<file path="src/rtl/text_fetch_sched.sv">
// text_fetch_sched
//   Character-cell fetch scheduler for a 640x480 text display, clocked on the
//   pixel clock. The screen is split into COLS x ROWS cells of 8x12 pixels.
//   During each cell the block fetches the *next* cell: text RAM read, font ROM
//   read, glyph-row select, then a shift-register load at the last pixel of
//   the cell. One monochrome pixel per clock leaves on Pixel. The single-port
//   text RAM is shared with a host write port.
//
//   Optional feature macro: CHARGEN_CURSOR_EN (blinking underline cursor).
//
// Ports
//   clock25            pixel clock
//   reset              synchronous, active-high
//   HorizontalCounter  0..799, visible 0..639
//   VerticalCounter    0..524, visible 0..479
//   text_addr/we/wdata text RAM port (registered); cell index = row*COLS+col
//   text_rdata         text RAM read data (sync read)
//   font_addr          font ROM address = character code (registered)
//   font_data          font ROM glyph, row r at bits [95-8r -: 8], MSB leftmost
//   host_req/addr/data host write request, held until host_ack
//   host_ack           one-cycle acknowledge (registered)
//   cursor_addr        cursor cell index (CHARGEN_CURSOR_EN only)
//   Pixel              serialised pixel (registered)
module text_fetch_sched #(
    parameter int COLS = 80,
    parameter int ROWS = 40
) (
    input  logic        clock25,
    input  logic        reset,
    input  logic [9:0]  HorizontalCounter,
    input  logic [9:0]  VerticalCounter,
    output logic [11:0] text_addr,
    output logic        text_we,
    output logic [6:0]  text_wdata,
    input  logic [6:0]  text_rdata,
    output logic [6:0]  font_addr,
    input  logic [95:0] font_data,
    input  logic        host_req,
    input  logic [11:0] host_addr,
    input  logic [6:0]  host_data,
    output logic        host_ack,
`ifdef CHARGEN_CURSOR_EN
    input  logic [11:0] cursor_addr,
`endif
    output logic        Pixel
);

    localparam logic [11:0] COLS_W  = 12'(COLS);
    localparam logic [12:0] CELLS_W = 13'(COLS * ROWS);

    // Target cell (the one after the cell currently being displayed)
    logic [2:0]  phase;
    logic [6:0]  tgt_col;
    logic [9:0]  tgt_line;
    logic [11:0] tgt_row;
    logic [3:0]  glyph_row;
    logic [11:0] tgt_index;
    logic        tgt_valid;
    logic [6:0]  slice_sh;
    logic [7:0]  glyph_slice;
    logic [7:0]  glyph_mask;
    logic        grant;

    // State
    logic [11:0] text_addr_q,  text_addr_d;
    logic        text_we_q,    text_we_d;
    logic [6:0]  text_wdata_q, text_wdata_d;
    logic [6:0]  font_addr_q,  font_addr_d;
    logic        host_ack_q,   host_ack_d;
    logic        pixel_q,      pixel_d;
    logic [7:0]  shreg_q,      shreg_d;
    logic [7:0]  next_row_q,   next_row_d;
`ifdef CHARGEN_CURSOR_EN
    logic [5:0]  frame_cnt_q,  frame_cnt_d;
`endif

    always_comb begin
        phase = HorizontalCounter[2:0];
        // In the last cell slot of a line, fetch column 0 of the next line.
        if (HorizontalCounter >= 10'd792) begin
            tgt_col  = 7'd0;
            tgt_line = (VerticalCounter == 10'd524) ? 10'd0 : VerticalCounter + 10'd1;
        end else begin
            tgt_col  = HorizontalCounter[9:3] + 7'd1;
            tgt_line = VerticalCounter;
        end
        tgt_row   = 12'(tgt_line / 10'd12);
        glyph_row = 4'(tgt_line % 10'd12);
        tgt_index = tgt_row * COLS_W + {5'd0, tgt_col};
        tgt_valid = ({5'd0, tgt_col} < COLS_W) && (tgt_line < 10'd480);
        // Row r sits at bits [95-8r -: 8]: shift it down to [7:0].
        slice_sh    = 7'd88 - {glyph_row, 3'b000};
        glyph_slice = 8'(font_data >> slice_sh);
    end

`ifdef CHARGEN_CURSOR_EN
    always_comb begin
        frame_cnt_d = frame_cnt_q;
        if (HorizontalCounter == 10'd0 && VerticalCounter == 10'd0)
            frame_cnt_d = frame_cnt_q + 6'd1;
        glyph_mask = '0;
        if (frame_cnt_q[5] && tgt_index == cursor_addr && glyph_row >= 4'd10)
            glyph_mask = 8'hFF;
    end
`else
    assign glyph_mask = '0;
`endif

    always_comb begin
        text_addr_d  = text_addr_q;
        text_we_d    = 1'b0;
        text_wdata_d = text_wdata_q;
        font_addr_d  = font_addr_q;
        host_ack_d   = 1'b0;
        next_row_d   = next_row_q;
        pixel_d      = shreg_q[7];
        shreg_d      = {shreg_q[6:0], 1'b0};

        // Display owns p=0; the edge right after an ack is never granted, which
        // covers the host's de-assert latency.
        grant = host_req && (phase != 3'd0) && !host_ack_q;

        if (phase == 3'd0) begin
            text_addr_d = tgt_index;
        end else if (grant) begin
            text_addr_d  = host_addr;
            text_wdata_d = host_data;
            text_we_d    = ({1'b0, host_addr} < CELLS_W);
            host_ack_d   = 1'b1;
        end

        if (phase == 3'd2)
            font_addr_d = text_rdata;

        // Invalid targets (off-screen columns/lines) produce blank rows.
        if (phase == 3'd4)
            next_row_d = tgt_valid ? (glyph_slice ^ glyph_mask) : 8'h00;

        if (phase == 3'd7)
            shreg_d = next_row_q;
    end

    always_ff @(posedge clock25) begin
        if (reset) begin
            text_addr_q  <= '0;
            text_we_q    <= 1'b0;
            text_wdata_q <= '0;
            font_addr_q  <= '0;
            host_ack_q   <= 1'b0;
            pixel_q      <= 1'b0;
            shreg_q      <= '0;
            next_row_q   <= '0;
`ifdef CHARGEN_CURSOR_EN
            frame_cnt_q  <= '0;
`endif
        end else begin
            text_addr_q  <= text_addr_d;
            text_we_q    <= text_we_d;
            text_wdata_q <= text_wdata_d;
            font_addr_q  <= font_addr_d;
            host_ack_q   <= host_ack_d;
            pixel_q      <= pixel_d;
            shreg_q      <= shreg_d;
            next_row_q   <= next_row_d;
`ifdef CHARGEN_CURSOR_EN
            frame_cnt_q  <= frame_cnt_d;
`endif
        end
    end

    assign text_addr  = text_addr_q;
    assign text_we    = text_we_q;
    assign text_wdata = text_wdata_q;
    assign font_addr  = font_addr_q;
    assign host_ack   = host_ack_q;
    assign Pixel      = pixel_q;

endmodule

</file>
<file path="config.mk">
export PLATFORM = ihp-sg13g2
export DESIGN_NAME = text_fetch_sched
export DESIGN_NICKNAME = d
export VERILOG_FILES = /design/src/rtl/text_fetch_sched.sv
export SDC_FILE = /design/constraint.sdc
export NUM_CORES = 1
export LEC_CHECK = 0
export ABC_CLOCK_PERIOD_IN_PS = 3310
export BUFFER_PORTS_ARGS = -buffer_cell sg13g2_buf_2
export CAP_MARGIN = 20
export CORE_MARGIN = 24
export CORE_UTILIZATION = 55
export DETAILED_ROUTE_END_ITERATION = 7
export GPL_ROUTABILITY_DRIVEN = 0
export PLACE_DENSITY = 0.95
export SLEW_MARGIN = 25
export SYNTH_ARGS = -nofsm -noshare
export SYNTH_HDL_FRONTEND = slang
export SYNTH_SLANG_ARGS = --single-unit
export TNS_END_PERCENT = 10
</file>
<file path="constraint.sdc">
create_clock -name clock25 -period 3.31 [get_ports clock25]
set_input_delay 0.4965 -clock clock25 [delete_from_list [all_inputs] [get_ports clock25]]
set_output_delay 0.4965 -clock clock25 [all_outputs]
set_load 0.05 [all_outputs]
</file>
-- Yosys cells after proc, flatten, opt, wreduce, memory -nomap -nowiden
Index checks and enable logic that the tools add are counted.
- word-level logic and storage cells: 47
- output and inout bits: 29
- input port bits: 145
- register bits after elaboration: 45
- reductions and logical operators: 11
- eq/ne operators: 4
- order comparisons: 4
- bitwise logic cells: 3
- $mul: 1
- add/subtract/negate cells: 4
- muxes and demuxes: 8
- shifts and indexed selects: 1
- div/mod/pow operators: 2
- operator list (kind ; number):
    $shr A96 B7 Y8 ; 1
    $mux W12 ; 2
    $mux W10 ; 2
    $mux W8 ; 2
    $add A12 B7 Y12 ; 1
    $div A10 B4 Y12 const B ; 1
    $lt A12 B12 Y1 const B ; 1
    $mul A12 B3 Y8 const B ; 1
    $add A10 B1 Y10 const B ; 1
    $eq A10 B10 Y1 const B ; 1
    $ge A10 B10 Y1 const B ; 1
    $lt A10 B9 Y1 const B ; 1
    $mod A10 B4 Y10 const B ; 1
    $add A7 B1 Y7 const B ; 1
    $lt A7 B7 Y1 const B ; 1
    $mux W7 ; 1
    $sub A7 B7 Y7 const A ; 1
    $eq A3 B3 Y1 const B ; 2
    $reduce_or A2 Y1 ; 2
    $eq A3 B2 Y1 const B ; 1
    $logic_and A1 B1 Y1 ; 3
    $logic_not A3 Y1 ; 1
    $not A1 Y1 ; 3
    $reduce_bool A3 Y1 ; 1
    5 further kinds ; 5

-- Depth between registers and ports, before layout
- depth after elaboration: 7
- gate-level depth with buffers: 20
- mapped depth without buffers: 13

-- Least setup slack after synthesis
Ideal clock, no wire load.
- path kind: input-to-reg
- start point: in HorizontalCounter[4]
- end point: reg text_addr_q[10] (netlist: text_addr[10])
- stages on the path: 19
- path slack: 0.626 ns
- library setup time: 0.139 ns
- data required time: 3.171 ns
- path buffers: 6
- data arrival time: 2.546 ns
- path through: and2_1 > buf_4 > or4_1 > buf_2 > buf_2 > nand2_1 > a221oi_1 > nor2_1 > a221oi_1 > buf_2 > nand2b_1 > buf_8 > mux2_2 > buf_2 > a22oi_1 > a21o_1 > nand3_1 > xnor2_1 > a221oi_1
- cells in the longest elaborated chain, start to end: 6
- elaborated cells between the ends (all ways): 8
- classes of those cells: add/sub: 2; mul: 1; div: 1; order compare: 1; mux: 3
- ends and longest elaborated chain (item ; RTL line ; text):
    start, declared ; 30 ; input logic [9:0] HorizontalCounter,
    $ge A10 B10 Y1 ; 80 ; if (HorizontalCounter >= 10'd792) begin
    $mux W10 ; 80 ;
    $div A10 B4 Y12 ; 87 ; tgt_row = 12'(tgt_line / 10'd12);
    $mul A12 B3 Y8 ; 89 ; tgt_index = tgt_row * COLS_W + {5'd0, tgt_col};
    $add A12 B7 Y12 (*) ; 89 ;
    $mux W12 (*) ; 123 ; if (phase == 3'd0) begin
    end signal, assigned ; 157 ; text_addr_q <= text_addr_d;
    end, declared ; 65 ; logic [11:0] text_addr_q, text_addr_d;
Every way passes the cells marked *; elsewhere a longest branch is shown, timed or not.
A chain may end at the register's enable or synchronous reset.

-- Worst setup path in the final report
- start point: in VerticalCounter[2]
- end point: reg text_addr_q[11] (netlist: text_addr[11])
- cells in the longest elaborated chain, start to end: 7
- elaborated cells between the ends (all ways): 8
- classes of those cells: add/sub: 2; mul: 1; div: 1; eq/ne: 1; mux: 3
- ends and longest elaborated chain (item ; RTL line ; text):
    start, declared ; 31 ; input logic [9:0] VerticalCounter,
    $add A10 B1 Y10 or $eq A10 B10 Y1 (tied branches) ; 82 ; tgt_line = (VerticalCounter == 10'd524) ? 10'd0 : VerticalCounter + 10'd1;
    $mux W10 ; 82 ;
    $mux W10 (*) ; 80 ;
    $div A10 B4 Y12 (*) ; 87 ;
    $mul A12 B3 Y8 (*) ; 89 ;
    $add A12 B7 Y12 (*) ; 89 ;
    $mux W12 (*) ; 123 ;
Marked as above.

==> flow_summary.json <==
{
  "cts.repair_timing.setup_buffer_count": 0,
  "cpPeakStageDelay_ns": 0.22,
  "post_cts_resize_count": 0,
  "end_kind": "flop",
  "dr.pass1.iters": 5,
  "dp_worst_setup_slack_ns": 0.156,
  "tritoncts.num_buffers": 9,
  "drive_above_1_share_pct": 21.7,
  "synth.lib_cells_used.distinct": 35,
  "area_of_the_multi_input_gates_um2": 6050,
  "final-max-slew-violation-count": 0,
  "syn-cell-area_um2": 9000,
  "critical_path_arrival_ns": 3.08,
  "cp_data_required_time_ns": 3.40,
  "antenna_cells": 0,
  "metal3WireLength_mm": 10.9,
  "grt_antenna_before_repair": 0,
  "vdd_drop_max_v": 0.00200,
  "port_buffers": 173,
  "seq_area_frac_synth_pct": 24.5,
  "final_core_util_pct": 68.3,
  "numClockSinks": 45,
  "leakage_power_nw": 374,
  "grt_overflow": 0,
  "synthTopCellsByArea": "sg13g2_dfrbpq_1, sg13g2_mux4_1, sg13g2_nand2_1",
  "vias": 5780,
  "worstSetupStartpointType": "input port",
  "final_net_count": 1036,
  "max_cap_violations": 0,
  "grt.metal3_usage_pct": 15.7,
  "finalSetupViolCount": 0,
  "routedLengthmetal2_mm": 12.1,
  "synth_area_leader_cell": "sg13g2_dfrbpq_1",
  "slew_headroom_pct": 83.1,
  "htreeDepth": 3,
  "ctsLongestPathBuffers": 2,
  "layout.cells.most_common_list": "sg13g2_buf_2, sg13g2_nand2_1, sg13g2_a21oi_1, sg13g2_nor2_1, sg13g2_buf_1",
  "fin_worst_skew_ns": 0.00438,
  "initial_utilization_pct": 56.5,
  "syn_to_final_growth_pct": 20.9,
  "cts_root_buf": "sg13g2_buf_4",
  "number_of_global_route_vias_before_repair": 5560,
  "busiest_layer": "Metal2",
  "fin_tns_setup_ns": 0,
  "seq_area_um2": 2200,
  "max_slew.worst_pin.slew_ns": 0.424,
  "global_route.usage.metal4_pct": 1.03,
  "setup.worst_path.class": "input port to flop",
  "worstHoldPathType": "flop to flop",
  "largest_driver_fanout_on_the_critical_path": 8,
  "via_count_normalized_by_instance_count": 6.48,
  "grt.total_usage_pct": 10.4,
  "cts_tree": "built",
  "layout.cells.most_common": "sg13g2_buf_2",
  "post-route-worst-setup-slack_ns": 0.318,
  "synth.avg_cell_area_um2": 13.6,
  "detail_route.wl_per_cell_um": 27.7,
  "floorplan.tapcells": 0,
  "grt_setup_unrepaired": "no",
  "metal4RoutedLength_mm": 1.69,
  "min_period_ns": 2.99,
  "critical_path.n_buffers_inverters": 5,
  "achievable-frequency_mhz": 334,
  "die_y_um": 176,
  "path_cells": "buf_2 -> nand4_1 -> buf_1 -> or2_1 -> nor2_2 -> a21oi_1 -> a221oi_1 -> buf_1 -> buf_1 -> o21ai_1 -> nand4_1 -> mux2_2 -> buf_1 -> or4_1 -> nand4_1 -> nor3_2 -> a221oi_1 -> nor4_2",
  "cts-hold-fix-buffers": 0,
  "global_route_metal2_usage_pct": 26.1,
  "grt_first_pass_wirelength_mm": 37.2,
  "fp.coreArea_um2": 15900,
  "synth_warnings": 1,
  "finalHoldViolCount": 0,
  "drt_wl_total_mm": 24.7,
  "remaining_drc_errors": 0,
  "ioPinCount": 174,
  "cts.clk_slew.worst_paths_ns": 0.04,
  "crit_top_cell": "sg13g2_buf_1",
  "insertion_delay_ns": 0.22,
  "detailedRoute.firstIterationViolations": 518,
  "detail-route-antenna-nets": 0,
  "postSynthRegisterBits": 45,
  "fin_crit_sh_pct": 90.4,
  "die_area_um2": 30900,
  "final.fill_count": 822,
  "number_of_max_fanout_violations_in_the_final_report": 0,
  "pin_count_of_the_biggest_net_entering_global_routing": 9,
  "netlist.area_leader.share_pct": 24.5,
  "outcome": "completed",
  "critical_path_s_top_delay_family": "simple AND/OR/NAND/NOR gates",
  "worst_path_max_delay_cell": "sg13g2_nand4_1",
  "netlist_instances": 663,
  "pwr_density_cell_nw_per_um2": 145,
  "detailed_place_hpwl_mm": 21.1,
  "die_wd_um": 176,
  "rows": 33
}
## kinds of logic after synthesis
| kind of cell | Yosys count | share of synthesized area (%) |
|---|---|---|
| AOI/OAI and AO/OA | 168 | 19.1 |
| xor gates and xnor gates | 26 | 4.19 |
| buffers and inverters | 84 | 8.25 |
| DFF | 45 | 24.5 |
| muxes | 55 | 16.4 |
| other | 1 | 0.0807 |
| and+or+nand+nor | 284 | 27.5 |
## flip-flops by register name, indices dropped and copies added, names as in the netlist
signal / cells
text_addr: 12
next_row_q: 8
shreg_q: 8
font_addr: 7
text_wdata: 7
Pixel: 1
host_ack: 1
text_we: 1
## cell usage after synthesis
cell	n
sg13g2_a21o_1	8
sg13g2_a21oi_1	68
sg13g2_a221oi_1	22
sg13g2_a22oi_1	25
sg13g2_and2_1	14
sg13g2_and3_1	5
sg13g2_and4_1	5
sg13g2_buf_1	39
sg13g2_buf_2	14
sg13g2_buf_4	10
sg13g2_buf_8	4
sg13g2_dfrbpq_1	45
sg13g2_inv_1	17
sg13g2_mux2_1	30
sg13g2_mux2_2	1
sg13g2_mux4_1	24
sg13g2_nand2_1	92
sg13g2_nand2b_1	10
sg13g2_nand3_1	19
sg13g2_nand3b_1	7
sg13g2_nand4_1	9
sg13g2_nor2_1	67
sg13g2_nor2_2	4
sg13g2_nor2b_1	7
sg13g2_nor3_1	19
sg13g2_nor3_2	1
sg13g2_nor4_1	9
sg13g2_nor4_2	2
sg13g2_o21ai_1	45
sg13g2_or2_1	6
sg13g2_or3_1	2
sg13g2_or4_1	6
sg13g2_tiehi	1
sg13g2_xnor2_1	21
sg13g2_xor2_1	5
## worst reg2reg max path, delay by kind of cell (launching register included)
family / cells / stage delay (ns)
and+or+nand+nor: 3 / 0.50
AOI/OAI and AO/OA: 3 / 0.19
DFF: 1 / 0.19
buffers and inverters: 1 / 0.24
## power by group
| group | internal, mW | total, mW | switching [mW] |
|---|---|---|---|
| sequential | 0.763 | 0.770 | 0.00712 |
| clock | 0.103 | 0.221 | 0.118 |
| combinational | 0.271 | 0.589 | 0.318 |
## area by class of cell
cell class / count / area share [%]
timing repair buffer: 240 / 19.0
clock inverter: 3 / 0.150
inverter: 17 / 0.850
clock buffer: 9 / 1.20
sequential: 45 / 20.3
tie: 45 / 3.00
multi-input combinational: 533 / 55.5
## final timing paths
check / endpoint / slack [ns] / cells past startpoint / startpoint
max: text_addr[11] / 0.32 / 18 / VerticalCounter[2]
min: Pixel / 0.26 / 1 / shreg_q[7]
max reg2reg: text_addr[8] / 2.05 / 7 / host_ack
min reg2reg: Pixel / 0.26 / 1 / shreg_q[7]
## routing by layer
metal   vias to the layer above  part of all wire, %
Metal3                      297                   44
Metal1                     2852                    -
Metal4                        2                  6.8
Metal5                        -               0.0040
Metal2                     2629                   49
## metrics by stage
stage | hold WS (ns) | std cells | instance area [um2] | total power, mW
2_1_floorplan | 0.246 | 707 | 9320 | 1.21
3_3_place_gp | 0.249 | 880 | 10700 | 1.34
3_5_place_dp | 0.253 | 880 | 10700 | 1.36
4_1_cts | 0.262 | 892 | 10900 | 1.57
5_1_grt | 0.271 | 892 | 10900 | 1.65
6_report | 0.263 | 892 | 10900 | 1.58
No activity file was read; power rests on OpenSTA's default activity.
